--- config.mk ---
export PLATFORM = ihp-sg13g2
export DESIGN_NAME = rr_operand_mux
export DESIGN_NICKNAME = d
export VERILOG_FILES = /design/src/rtl/rr_operand_mux_pkg.sv /design/src/rtl/rr_arbiter.sv /design/src/rtl/rr_operand_mux.sv
export SDC_FILE = /design/constraint.sdc
export NUM_CORES = 1
export LEC_CHECK = 0
export BUFFER_PORTS_ARGS = -buffer_cell sg13g2_buf_4
export CORE_UTILIZATION = 47
export DETAILED_ROUTE_END_ITERATION = 16
export GPL_ROUTABILITY_DRIVEN = 0
export GPL_TIMING_DRIVEN = 1
export PLACE_DENSITY = 0.82
export SYNTH_ARGS = -nofsm -noshare
export SYNTH_HDL_FRONTEND = slang
export SYNTH_SLANG_ARGS = --single-unit
--- constraint.sdc ---
create_clock -name clk -period 1.29 [get_ports clk]
set_input_delay 0.1935 -clock clk [delete_from_list [all_inputs] [get_ports clk]]
set_output_delay 0.1935 -clock clk [all_outputs]
set_load 0.01 [all_outputs]
--- src/rtl/rr_operand_mux_pkg.sv ---
// Shared constants and helpers for the operand-select block and its arbiter.
package rr_operand_mux_pkg;

  localparam int ARB_FIXED = 0;
  localparam int ARB_RR    = 1;

  // Channel-index width; a single channel still needs a 1-bit index port.
  function automatic int ch_width(input int n);
    return (n <= 1) ? 1 : $clog2(n);
  endfunction

endpackage

--- src/rtl/rr_arbiter.sv ---
// Combinational fixed-priority / round-robin grant over NUM_CH requests.
// Owns the rotating pointer, which moves past the winner whenever a grant is taken.
module rr_arbiter
  import rr_operand_mux_pkg::*;
#(
  parameter int NUM_CH   = 4,
  parameter int ARB_MODE = ARB_RR,
  localparam int CH_W    = ch_width(NUM_CH)
) (
  input  logic              clk,
  input  logic              rst,
  input  logic [NUM_CH-1:0] req,
  input  logic              advance,
  output logic [NUM_CH-1:0] grant,
  output logic [CH_W-1:0]   grant_idx
);

  localparam logic [CH_W-1:0] LAST_IDX = CH_W'(NUM_CH - 1);

  logic [CH_W-1:0] ptr_q;
  logic [CH_W-1:0] ptr_d;
  logic            found;
  int              base_idx;
  int              scan_idx;

  // Search upward from the base index with wrap; base is 0 in fixed mode.
  always_comb begin
    found     = 1'b0;
    grant_idx = '0;
    base_idx  = (ARB_MODE == ARB_RR) ? int'(ptr_q) : 0;
    scan_idx  = 0;
    for (int k = 0; k < NUM_CH; k++) begin
      scan_idx = base_idx + k;
      if (scan_idx >= NUM_CH) begin
        scan_idx = scan_idx - NUM_CH;
      end
      if (!found && req[scan_idx]) begin
        found     = 1'b1;
        grant_idx = CH_W'(scan_idx);
      end
    end
  end

  for (genvar gi = 0; gi < NUM_CH; gi++) begin : g_grant
    assign grant[gi] = found && (grant_idx == CH_W'(gi));
  end

  always_comb begin
    ptr_d = ptr_q;
    if (ARB_MODE != ARB_RR) begin
      ptr_d = '0;
    end else if (advance) begin
      ptr_d = (grant_idx == LAST_IDX) ? '0 : grant_idx + CH_W'(1);
    end
  end

  always_ff @(posedge clk) begin
    if (rst) begin
      ptr_q <= '0;
    end else begin
      ptr_q <= ptr_d;
    end
  end

endmodule

--- src/rtl/rr_operand_mux.sv ---
// NUM_CH-way operand select feeding one registered output stage with valid/ready.
// A new beat may load in the same edge the current one drains, so there are no bubbles.
module rr_operand_mux
  import rr_operand_mux_pkg::*;
#(
  parameter int WIDTH    = 16,
  parameter int NUM_CH   = 4,
  parameter int ARB_MODE = ARB_RR,
  localparam int CH_W    = ch_width(NUM_CH)
) (
  input  logic                    clk,
  input  logic                    rst,
  input  logic [NUM_CH*WIDTH-1:0] in_data,
  input  logic [NUM_CH-1:0]       in_valid,
  output logic [NUM_CH-1:0]       in_ready,
  output logic [WIDTH-1:0]        out_data,
  output logic [CH_W-1:0]         out_ch,
  output logic                    out_valid,
  input  logic                    out_ready
);

  logic              out_valid_q, out_valid_d;
  logic [WIDTH-1:0]  out_data_q, out_data_d;
  logic [CH_W-1:0]   out_ch_q, out_ch_d;
  logic              load_en;
  logic              xfer;
  logic [NUM_CH-1:0] grant;
  logic [CH_W-1:0]   grant_idx;
  logic [WIDTH-1:0]  sel_data;

  rr_arbiter #(
    .NUM_CH   (NUM_CH),
    .ARB_MODE (ARB_MODE)
  ) u_arb (
    .clk       (clk),
    .rst       (rst),
    .req       (in_valid),
    .advance   (xfer),
    .grant     (grant),
    .grant_idx (grant_idx)
  );

  assign load_en  = !out_valid_q || out_ready;
  assign in_ready = (load_en && !rst) ? grant : '0;
  assign xfer     = |in_ready;

  // AND-OR select: an ungranted channel can never leak into the output.
  always_comb begin
    sel_data = '0;
    for (int i = 0; i < NUM_CH; i++) begin
      if (grant[i]) begin
        sel_data = sel_data | in_data[i*WIDTH +: WIDTH];
      end
    end
  end

  always_comb begin
    out_valid_d = out_valid_q;
    out_data_d  = out_data_q;
    out_ch_d    = out_ch_q;
    if (xfer) begin
      out_valid_d = 1'b1;
      out_data_d  = sel_data;
      out_ch_d    = grant_idx;
    end else if (out_ready) begin
      out_valid_d = 1'b0;
    end
  end

  always_ff @(posedge clk) begin
    if (rst) begin
      out_valid_q <= 1'b0;
      out_data_q  <= '0;
      out_ch_q    <= '0;
    end else begin
      out_valid_q <= out_valid_d;
      out_data_q  <= out_data_d;
      out_ch_q    <= out_ch_d;
    end
  end

  assign out_valid = out_valid_q;
  assign out_data  = out_data_q;
  assign out_ch    = out_ch_q;

endmodule

# Word-level counts from Yosys, hierarchy flattened
# Index checks and enable logic that the tools add are counted.
# word_totals
mem_bits_rw	0
ff_bits	21
mem_count	0
input_bits	71
word_cells	75
output_inout_bits	23
romBits	0
latchBits	0
# op_classes
add_sub_neg	8
n_div	0
bitwise	3
shifts	0
order_cmp	8
eq_ne	3
n_reduce_logical	17
mux	32
n_mul	0
# ops
op	n
32-bit by 4-bit less-than comparator with 1-bit output, second input constant	4
32-bit 2-to-1 mux	4
32-bit by 4-bit >= comparator with 1-bit output, second input constant	3
32-bit by 4-bit subtractor with 32-bit output, second input constant	3
16-bit 2-to-1 mux	4
16-bit bitwise OR	3
1-bit 2-to-1 mux	14
2-bit 2-to-1 mux	5
1-bit binary-select mux with 2-bit select	4
1-bit logical AND	8
2-bit by 2-bit adder with 3-bit output, second input constant	2
1-bit zero test	5
2-bit equality test, second input constant	2
4-bit 2-to-1 mux	1
4-bit OR reduction	1
2-bit by 3-bit subtractor with 4-bit output, second input constant	1
2-bit by 1-bit adder with 3-bit output, second input constant	1
2-bit by 3-bit >= comparator with 1-bit output, second input constant	1
2-bit by 1-bit adder with 2-bit output, second input constant	1
2-bit by 1-bit equality test with 1-bit output, second input constant	1
2-bit zero test	1
2-bit nonzero test	1
1-bit logical OR	1

# Longest topological paths before layout
# Gate-level depths: netlist (run 1).
# logic_depth
ltp_word	24
mapped_depth	8
depth_no_buf	5

# By module
# Synthesis (run 1) repeated with hierarchy kept, for this count alone.
# unflattened
cells_unflattened	164
hier_area_um2	2615.1
# modules_own_cells
module	area_each_um2	seq_area_each_um2	cells_each	instances
rr_operand_mux	2234.1	930.8	130	1
rr_arbiter	381.0	98.0	34	1

# Least setup slack after synthesis (run 1)
# OpenSTA, ideal clock, no wires.
# synth_path
kind	register to output
from	reg u_arb.ptr_q[1]
to	out in_ready[3]
setup_slack_ps	246
required_ps	1097
path_stages_with_launch	7
arrival_time_ps	851
n_path_buf	3
cell_sequence	dfrbpq_1 buf_16 o21ai_1 a221oi_1 buf_2 buf_8 nor2b_1
# synth_between
elab_chain_len	18
word_cells_on_any_way	44
classes_between	add/sub: 7; order compare: 4; eq/ne: 1; mux: 25; reduce/logical: 7
# synth_rtl
item	line_no	source
from (decl)	rr_arbiter.sv:20	logic [CH_W-1:0] ptr_q;
from (signal assigned)	rr_arbiter.sv:61	ptr_q <= ptr_d;
parallel branches: the longest is 16 deep, another holds 32-bit by 4-bit subtractor with 32-bit output	n/a	
1-bit logical AND (*)	rr_arbiter.sv:45	assign grant[gi] = found && (grant_idx == CH_W'(gi));
4-bit 2-to-1 mux (*)	rr_operand_mux.sv:44	assign in_ready = (load_en && !rst) ? grant : '0;
to (decl)	rr_operand_mux.sv:15	output logic [NUM_CH-1:0] in_ready,
# Mark *: on every way between the ends. The select of a mux whose other input is x is not followed.

# Worst setup path after layout (run 1)
# layout_path
from	reg u_arb.ptr_q[1]
to	out in_ready[1]
# layout_between
elab_chain_len	18
word_cells_on_any_way	44
classes_between	add/sub: 7; order compare: 4; eq/ne: 1; mux: 25; reduce/logical: 7
# layout_rtl
item	line_no
parallel branches: the longest is 16 deep, another holds 32-bit by 4-bit subtractor with 32-bit output	n/a
1-bit logical AND (*)	rr_arbiter.sv:45
4-bit 2-to-1 mux (*)	rr_operand_mux.sv:44
# Marked as above.

==> impl_metrics.toml, run 1 <==
[clocking]
h-tree-depth = 2
clkLatencyLatePin_ns = 0.19
cts_tree = "built"
clkSlewWorstSetupHoldPaths_ns = 0.05
cts-root-buf = "buf_4"
clock-sinks = 21
cts_buffers = 5
cts_max_path_buffers = 2

[sta]
holdWs_ns = 0.144
clock.fmax_mhz = 797
finalHoldViolations = 0
setup_viol = 0
clock_skew_ns = 0.00587
setup_ws_ns = 0.0353
tns_ns = 0
timing.final.crit_period_ns = 1.25
relSlewSlack_pct = 89.6
fin_crit_sh_pct = 97.3
slew_viol_final = 0
rsz0062_at_grt = "true"
worst_pin_slew_ns = 0.262
drv_fanout = 0

[finish]
num-nets-final = 392
nFillCells = 249
mostFrequentLayoutCell = "buf_4"
finalNonFillerCells = 322
drive_above_1_share_pct = 38.5
seq_area_um2 = 1030
finalInstanceArea_um2 = 4370
antenna_cells = 0
multi_input_area_um2 = 1260
syn2layout_area_growth_pct = 58.5

[global_routing]
grt_overflow = 0
grt_first_pass_wirelength_um = 12100
antenna_found_initial = 0
grt_pass1_vias = 1839
grt_max_degree = 9
grt_usage_pct = 8.78

[die]
die_width_um = 112
num_rows = 19
initial_core_util_pct = 50.6
taps = 0
core_um2 = 5450
boundaryPins = 94
dieArea_um2 = 12400
die_height_um = 112

[routing]
post_drt_wl_per_cell_um = 24.9
initialDrtViolationCount = 101
drtPass1Iterations = 4
routed_wl_um = 8010
drc = 0
via_per_inst = 5.52
postRouteAntennaNets = 0
vias = 1777

[job]
cap_violations = 0

[worst_setup_path]
reg2reg_depth = 7
required_ns = 1.10
cp-start-kind = "flop"
end_kind = "output pin"
crit_fanout = 5
arrival_ns = 1.06
criticalPathCategory = "reg -> out"

[pwr]
ir_drop_v = 0.00508
cellLeakagePower_uw = 0.104
power_density_nw_per_um2 = 431

[synth]
ys_warn_count = 1
synth_top_area_share_pct = 37.3
synth_area_leaders = "dfrbpq_1, a221oi_1, a21oi_1"
synth_seq_cells = 21
syn_area_per_cell_um2 = 15.1
synth_cell_type_count = 26
ys_seq_area_share_pct = 37.3
synth_top_cell_by_area = "dfrbpq_1"
synthCells = 182
synth_area_um2 = 2760

[placed_design]
pre_cts_ws_ns = 0.0704
io_buffers = 93
place_area_um2 = 4170
dpl.cell_count = 304
hpwl_um = 6630

[outcome]
status = "complete, no violations"

[hold_path]
hold_class = "in -> reg"
min_delay_path_depth = 2
## area by class of cell
class                           count  share of cell area [%]
Tie cell                           21                    3.49
Inverter                           23                    3.41
Sequential cell                    21                    23.6
Timing Repair Buffer              127                    38.6
Clock inverter                      3                   0.374
Clock buffer                        5                    1.66
Multi-Input combinational cell    122                    28.8
## through the flow
| stage | power [uW] | utilization, % |
|---|---|---|
| 6_report | 1880 | 80.2 |
| 5_1_grt | 1960 | 80.2 |
| 4_1_cts | 1860 | 78.7 |
| 3_5_place_dp | 1550 | 76.6 |
| 3_3_place_gp | 1550 | 76.6 |
| 2_1_floorplan | 1300 | - |
## final timing paths
kind                                startpoint            to  slack (ns)
worst max register to register  u_arb.ptr_q[1]  out_data[14]        0.07
worst max-delay path            u_arb.ptr_q[1]   in_ready[1]        0.04
worst min-delay path                       rst     out_valid        0.14
worst min register to register     out_data[0]   out_data[0]        0.31
## cells in the mapped netlist
cell      instances
nand2b_1          3
buf_16            2
a22oi_1          17
buf_2             3
a221oi_1         21
nor4_1            1
or2_1             1
buf_4             1
nand2_1          19
inv_4             1
nor2_2            1
inv_8             1
buf_1             1
nor3_1           20
dfrbpq_1         21
buf_8             8
mux2_1            2
o21ai_1           5
inv_2             2
inv_1            19
a21oi_1          21
nand2_2           2
tiehi             1
nor2b_1           5
nor2_1            3
nor3_2            1
## timing repair
item,in CTS,in global routing
hold buffers,0,0
setup buffers,3,7
resized for setup,1,7
setup endpoints to repair,3,16
pin swaps,1,6
gates cloned,0,0
## report_power, final
part	total [uW]	switching (uW)	internal (uW)
clock network	305	155	150
logic	562	242	319
registers	1010	34.2	980
total	1880	431	1450
## cell families (layout without fill, tap and decap cells)
logic type | after synthesis | after routing | synth area share [%]
AOI/OAI and AO/OA | 64 | 64 | 26.3
and+or+nand+nor | 56 | 56 | 17.5
buffers and inverters | 38 | 158 | 17.3
DFF | 21 | 21 | 37.3
muxes | 2 | 2 | 1.32
other | 1 | 21 | 0.263
## worst max-delay path: stages (launching register included)
cell      delay, ns
dfrbpq_2       0.22
buf_1          0.10
a221oi_1       0.21
buf_8          0.13
nor2b_2        0.12
buf_8          0.09
## metal layers
layer   vias up  wire (um)  track usage, %
Metal1      937          -               -
Metal2      795       4200            22.2
Metal3       45       3660            13.9
Metal4        0        147               0
Metal5        -          0               0
## flip-flops by register name, summed over array words and instances (netlist names)
| name | flops |
|---|---|
| out_data | 16 |
| u_arb.ptr_q | 2 |
| out_valid | 1 |
| out_ch | 2 |
Power figures use the tool's default switching activity.
==> run 2, diff against run 1 <==
- SETUP_SLACK_MARGIN: unset -> 0.15
==> impl_metrics.toml, run 2 (same netlist as run 1, synthesis figures left out) <==
[outcome]
status = "complete, but fails checks"
failed_checks = "setup timing"

[finish]
seq_area_um2 = 1030
layout_common_cells = "buf_4, a221oi_1, inv_1, a21oi_1, tiehi"
syn2layout_area_growth_pct = 64.6
final_core_util_pct = 83.3
num-nets-final = 400
finalNonFillerCells = 330
nFillCells = 226
multi_input_area_um2 = 1280
antenna_cells = 0
largest_reg_flops = 16
drive_above_1_share_pct = 41.2
mostFrequentLayoutCell = "buf_4"

[hold_path]
min_from = "rst"
min_delay_path_depth = 2
worst_hold_path.endpoint = "out_valid"
hold_class = "in -> reg"

[routing]
route.metal3.wl_um = 3740
postRouteAntennaNets = 0
initialDrtViolationCount = 156
via_per_inst = 5.59
routed_wl_um = 8300
drtPass1Iterations = 4
metal4RoutedLength_um = 337
metal2_length_um = 4220
vias = 1846
drc = 0
post_drt_wl_per_cell_um = 25.1

[global_routing]
top_usage_layer = "Metal2"
grt_first_pass_wirelength_um = 12300
use_metal4_pct = 0
antenna_found_initial = 0
metal3_usage_pct = 14.0
grt_usage_pct = 8.92
grt_overflow = 0
grt_max_degree = 9
grt_pass1_vias = 1876
metal2_usage_pct = 22.8

[pwr]
power_density_nw_per_um2 = 427
ir_drop_v = 0.00328
cellLeakagePower_uw = 0.100

[worst_setup_path]
end_kind = "output pin"
cp-start-kind = "flop"
reg2reg_from = "u_arb.ptr_q[1]"
critPathTopFamily = "compound AO/OA/AOI/OAI gates"
reg2reg_slack_ns = 0.03
criticalPathCategory = "reg -> out"
reg2reg_depth = 9
timing.critical_path.buf_inv = 3
crit_fanout = 4
arrival_ns = 1.11
path_cells = "inv_4, o21ai_1, a221oi_1, buf_8, nor2b_2, buf_8"
cp_slowest_stage_delay_ns = 0.23
r2r_end = "out_data[11]"
cp_common_cell = "buf_8"
required_ns = 1.10
cp_slowest_cell = "a221oi_1"

[die]
boundaryPins = 94
initial_core_util_pct = 50.6
taps = 0
num_rows = 19
die_height_um = 112
core_um2 = 5450
dieArea_um2 = 12400
die_width_um = 112

[clocking]
holdBufCountCts = 0
h-tree-depth = 2
clock-sinks = 21
cts_tree = "built"
cts_max_path_buffers = 2
clkLatencyLatePin_ns = 0.20
clkSlewWorstSetupHoldPaths_ns = 0.05
cts_buffers = 5
cts-root-buf = "buf_4"

[sta]
relSlewSlack_pct = 89.6
worst_pin_slew_ns = 0.261
finalHoldViolations = 0
rsz0062_at_grt = "true"
drv_fanout = 0
setup_viol = 1
setup_ws_ns = -0.0138
slew_viol_final = 0
timing.final.crit_period_ns = 1.30
clock.fmax_mhz = 767
clock_skew_ns = 0.00778
fin_crit_sh_pct = 101

[placed_design]
hpwl_um = 6630
io_buffers = 93
dpl.cell_count = 304

[job]
cap_violations = 0
## run 2: worst max path at each step
stage | slack [ns] | cells after the start | startpoint | to
final | -0.01 | 6 | u_arb.ptr_q[1] | in_ready[1]
after global routing | -0.05 | 9 | u_arb.ptr_q[1] | out_data[11]
after CTS | 0.05 | 6 | out_valid | in_ready[0]
after detailed placement | 0.07 | 7 | in_valid[2] | out_data[15]
after global placement | 0.09 | 8 | in_valid[3] | out_data[1]
after floorplan | 0.25 | 6 | u_arb.ptr_q[1] | in_ready[3]
## run 2: stage by stage
| stage | TNS [ns] | power [uW] | area (um^2) | hold WS (ns) | setup WS, ns |
|---|---|---|---|---|---|
| CTS | 0 | 1900 | 4400 | 0.141 | 0.0528 |
| detailed placement | 0 | 1550 | 4170 | 0.298 | 0.0704 |
| floorplan | 0 | 1300 | 2900 | 0.246 | 0.246 |
| global route | -0.155 | 2020 | 4540 | 0.133 | -0.0522 |
| global placement | 0 | 1550 | 4170 | 0.296 | 0.0940 |
| finish | -0.0138 | 1940 | 4540 | 0.147 | -0.0138 |
## run 2: what timing repair did
item                                    4_1_cts  5_1_grt
endpoints found under the setup margin       21       21
setup buffers                                11        7
pin swaps                                     6       11
gates resized for setup                      13       14
gates cloned                                  0        0
## run 2: cell type report
class / instances / area share (%)
clock inverters: 3 / 0.360
multi-input cells: 122 / 28.1
tie cells: 21 / 3.36
repair buffers: 135 / 40.5
clock buffers: 5 / 1.60
flip-flops and latches: 21 / 22.7
inverters: 23 / 3.28
## run 2: power breakdown
part	total, uW	switching [uW]	internal [uW]
clock	307	157	150
sequential	1010	35.1	980
combinational	617	257	361
## run 2: layer usage
| layer | vias to the layer above | part of all wire [%] |
|---|---|---|
| Metal5 | - | 0 |
| Metal4 | 0 | 4.1 |
| Metal3 | 73 | 45 |
| Metal2 | 820 | 51 |
| Metal1 | 953 | - |
==> run 3, diff against run 2 <==
- ABC_AREA: unset -> 1
- CORE_UTILIZATION: 47 -> 51
- PLACE_DENSITY: 0.82 -> 0.83
==> impl_metrics.toml, run 3 <==
[sta]
worst_pin_slew_ns = 0.164
setup_viol = 22
slew_viol_final = 0
timing.final.crit_period_ns = 1.60
fin_crit_sh_pct = 124
clock_skew_ns = 0.0111
clock.fmax_mhz = 623
holdWs_ns = 0.120
relSlewSlack_pct = 93.5
rsz0062_at_grt = "true"
finalHoldViolations = 0
setup_ws_ns = -0.314
drv_fanout = 0

[worst_setup_path]
reg2reg_slack_ns = -0.30
reg2reg_from = "u_arb.ptr_q[0]"
r2r_end = "out_data[12]"
arrival_ns = 1.41
crit_fanout = 8
cp_common_cell = "nand2_2"
required_ns = 1.10
cp-start-kind = "flop"
cp_slowest_cell = "dfrbpq_2"
criticalPathCategory = "reg -> out"
path_cells = "buf_1, nand2_1, nand2_2, nor2_2, nor2_2, buf_1, nand2_2, nand2_2, nand2_2, buf_1, nor3_2, buf_4"
cp_slowest_stage_delay_ns = 0.25
end_kind = "output pin"
reg2reg_depth = 14

[placed_design]
hpwl_um = 7590
io_buffers = 93
pre_cts_ws_ns = -0.160

[finish]
antenna_cells = 0
layout_common_cells = "buf_4, nand3_1, buf_1, nand2_1, tiehi"
syn2layout_area_growth_pct = 64.1
num-nets-final = 514
drive_above_1_share_pct = 40.1
largest_reg_flops = 16
mostFrequentLayoutCell = "buf_4"

[clocking]
cts_buffers = 5
clkLatencyLatePin_ns = 0.20
clkSlewWorstSetupHoldPaths_ns = 0.05
clock-sinks = 21
cts-root-buf = "buf_4"
cts_max_path_buffers = 2
h-tree-depth = 2
holdBufCountCts = 0
cts_tree = "built"

[global_routing]
metal2_usage_pct = 26.1
metal3_usage_pct = 13.3
grt_first_pass_wirelength_um = 15200
grt_usage_pct = 9.53
grt_overflow = 0
top_usage_layer = "Metal2"
grt_max_degree = 9
use_metal4_pct = 0.305
antenna_found_initial = 0
grt_pass1_vias = 2414

[routing]
via_per_inst = 5.63
vias = 2498
drtPass1Iterations = 4
drc = 0
post_drt_wl_per_cell_um = 24.1
initialDrtViolationCount = 177
postRouteAntennaNets = 0
routed_wl_um = 10700

[synth]
yosys.area_share.simple_pct = 46.9
synth_comb_area_leader = "simple AND/OR/NAND/NOR gates"
yosysMostFrequentCell = "nand3_1"
synth_area_leaders = "dfrbpq_1, nand3_1, nand2_1"
synth_seq_cells = 21
synth_top_area_share_pct = 29.0
syn_area_per_cell_um2 = 12.9
synthCells = 274
synth_xor_area_share_pct = 0.818
yosys-top-cells-count = "nand3_1, nand2_1, nor2_1"
synthMuxAreaShare_pct = 0
ys_warn_count = 1
synth_area_um2 = 3550
synth_cell_type_count = 23
synth_top_cell_by_area = "dfrbpq_1"
synth-compound-area-share_pct = 7.77
ys_seq_area_share_pct = 29.0
ys.flop_type = "dfrbpq_1"

[outcome]
status = "complete, but fails checks"
failed_checks = "setup timing"

[hold_path]
min_delay_path_depth = 2
hold_class = "in -> reg"
min_from = "rst"
worst_hold_path.endpoint = "u_arb.ptr_q[0]"

[die]
initial_core_util_pct = 53.8
die_width_um = 118
taps = 0
core_um2 = 6590
boundaryPins = 94
num_rows = 21
dieArea_um2 = 14000
die_height_um = 118

[pwr]
power_uw = 6030
cellLeakagePower_uw = 0.116
ir_drop_v = 0.00870
power_density_nw_per_um2 = 1040

[job]
cap_violations = 0
-- run 3: cell count changes after synthesis, sizes merged, moves of 3 or more --
cell    change
a22oi      -17
nor2       +26
o21ai       -3
a221oi     -21
a21o       +16
a21oi      -15
nor3       -19
buf         +8
nor2b      +12
inv        -11
nand4      +17
nand2      +33
nand3      +70
-- run 3: per-layer routing --
layer | wire (um) | share of wire (%)
Metal5 | 0 | 0
Metal4 | 758 | 7.1
Metal3 | 3990 | 37
Metal2 | 5950 | 56
-- run 3: worst max-delay path: cells and delay by family (launching register included) --
| family | cells | cell delay (ns) |
|---|---|---|
| flops | 1 | 0.25 |
| buf+inv | 4 | 0.41 |
| simple gates | 8 | 0.54 |
-- run 3: final cells by class --
cell class	instances	area, um^2
clock buffers	5	72.6
clock inverters	3	16.3
fillers	213	769
inverters	12	72.6
multi-input cells	217	2080
flip-flops and latches	21	1030
tie cells	21	152
repair buffers	165	2400
-- run 3: worst max path at each step --
stage                    from            to  slack (ns)  cells after the start
2_1_floorplan  u_arb.ptr_q[0]   out_data[1]        0.08                     13
3_3_place_gp      in_valid[0]   out_data[2]       -0.13                     14
3_5_place_dp      in_valid[0]   out_data[5]       -0.16                     14
4_1_cts        u_arb.ptr_q[0]   in_ready[1]       -0.23                     10
5_1_grt        u_arb.ptr_q[0]  out_data[12]       -0.45                     14
6_report       u_arb.ptr_q[0]   in_ready[2]       -0.31                     12
-- run 3: metrics by stage --
stage | util, % | setup TNS [ns] | cell area (um^2) | instances
2_1_floorplan | - | 0 | 3790 | 294
3_3_place_gp | 79.3 | -2.03 | 5230 | 422
3_5_place_dp | 79.3 | -2.80 | 5230 | 422
4_1_cts | 84.4 | -3.57 | 5560 | 439
5_1_grt | 88.3 | -7.93 | 5820 | 444
6_report | 88.3 | -5.13 | 5820 | 444
-- run 3: repair_timing --
action                     CTS  global route
setup endpoints to repair   24            25
setup buffers                9             5
cloned                       0             0
pin swaps                   13            23
gates resized for setup     29            24
-- run 3: cell families after synthesis --
logic type | after synthesis
buffers and inverters | 35
XOR/XNOR | 2
AO/OA/AOI/OAI | 24
flip-flops | 21
other | 1
AND/OR/NAND/NOR | 191
-- run 3: where the power goes --
part | internal (uW) | switching [uW]
clock network | 150 | 162
registers | 1260 | 110
logic | 2440 | 1910
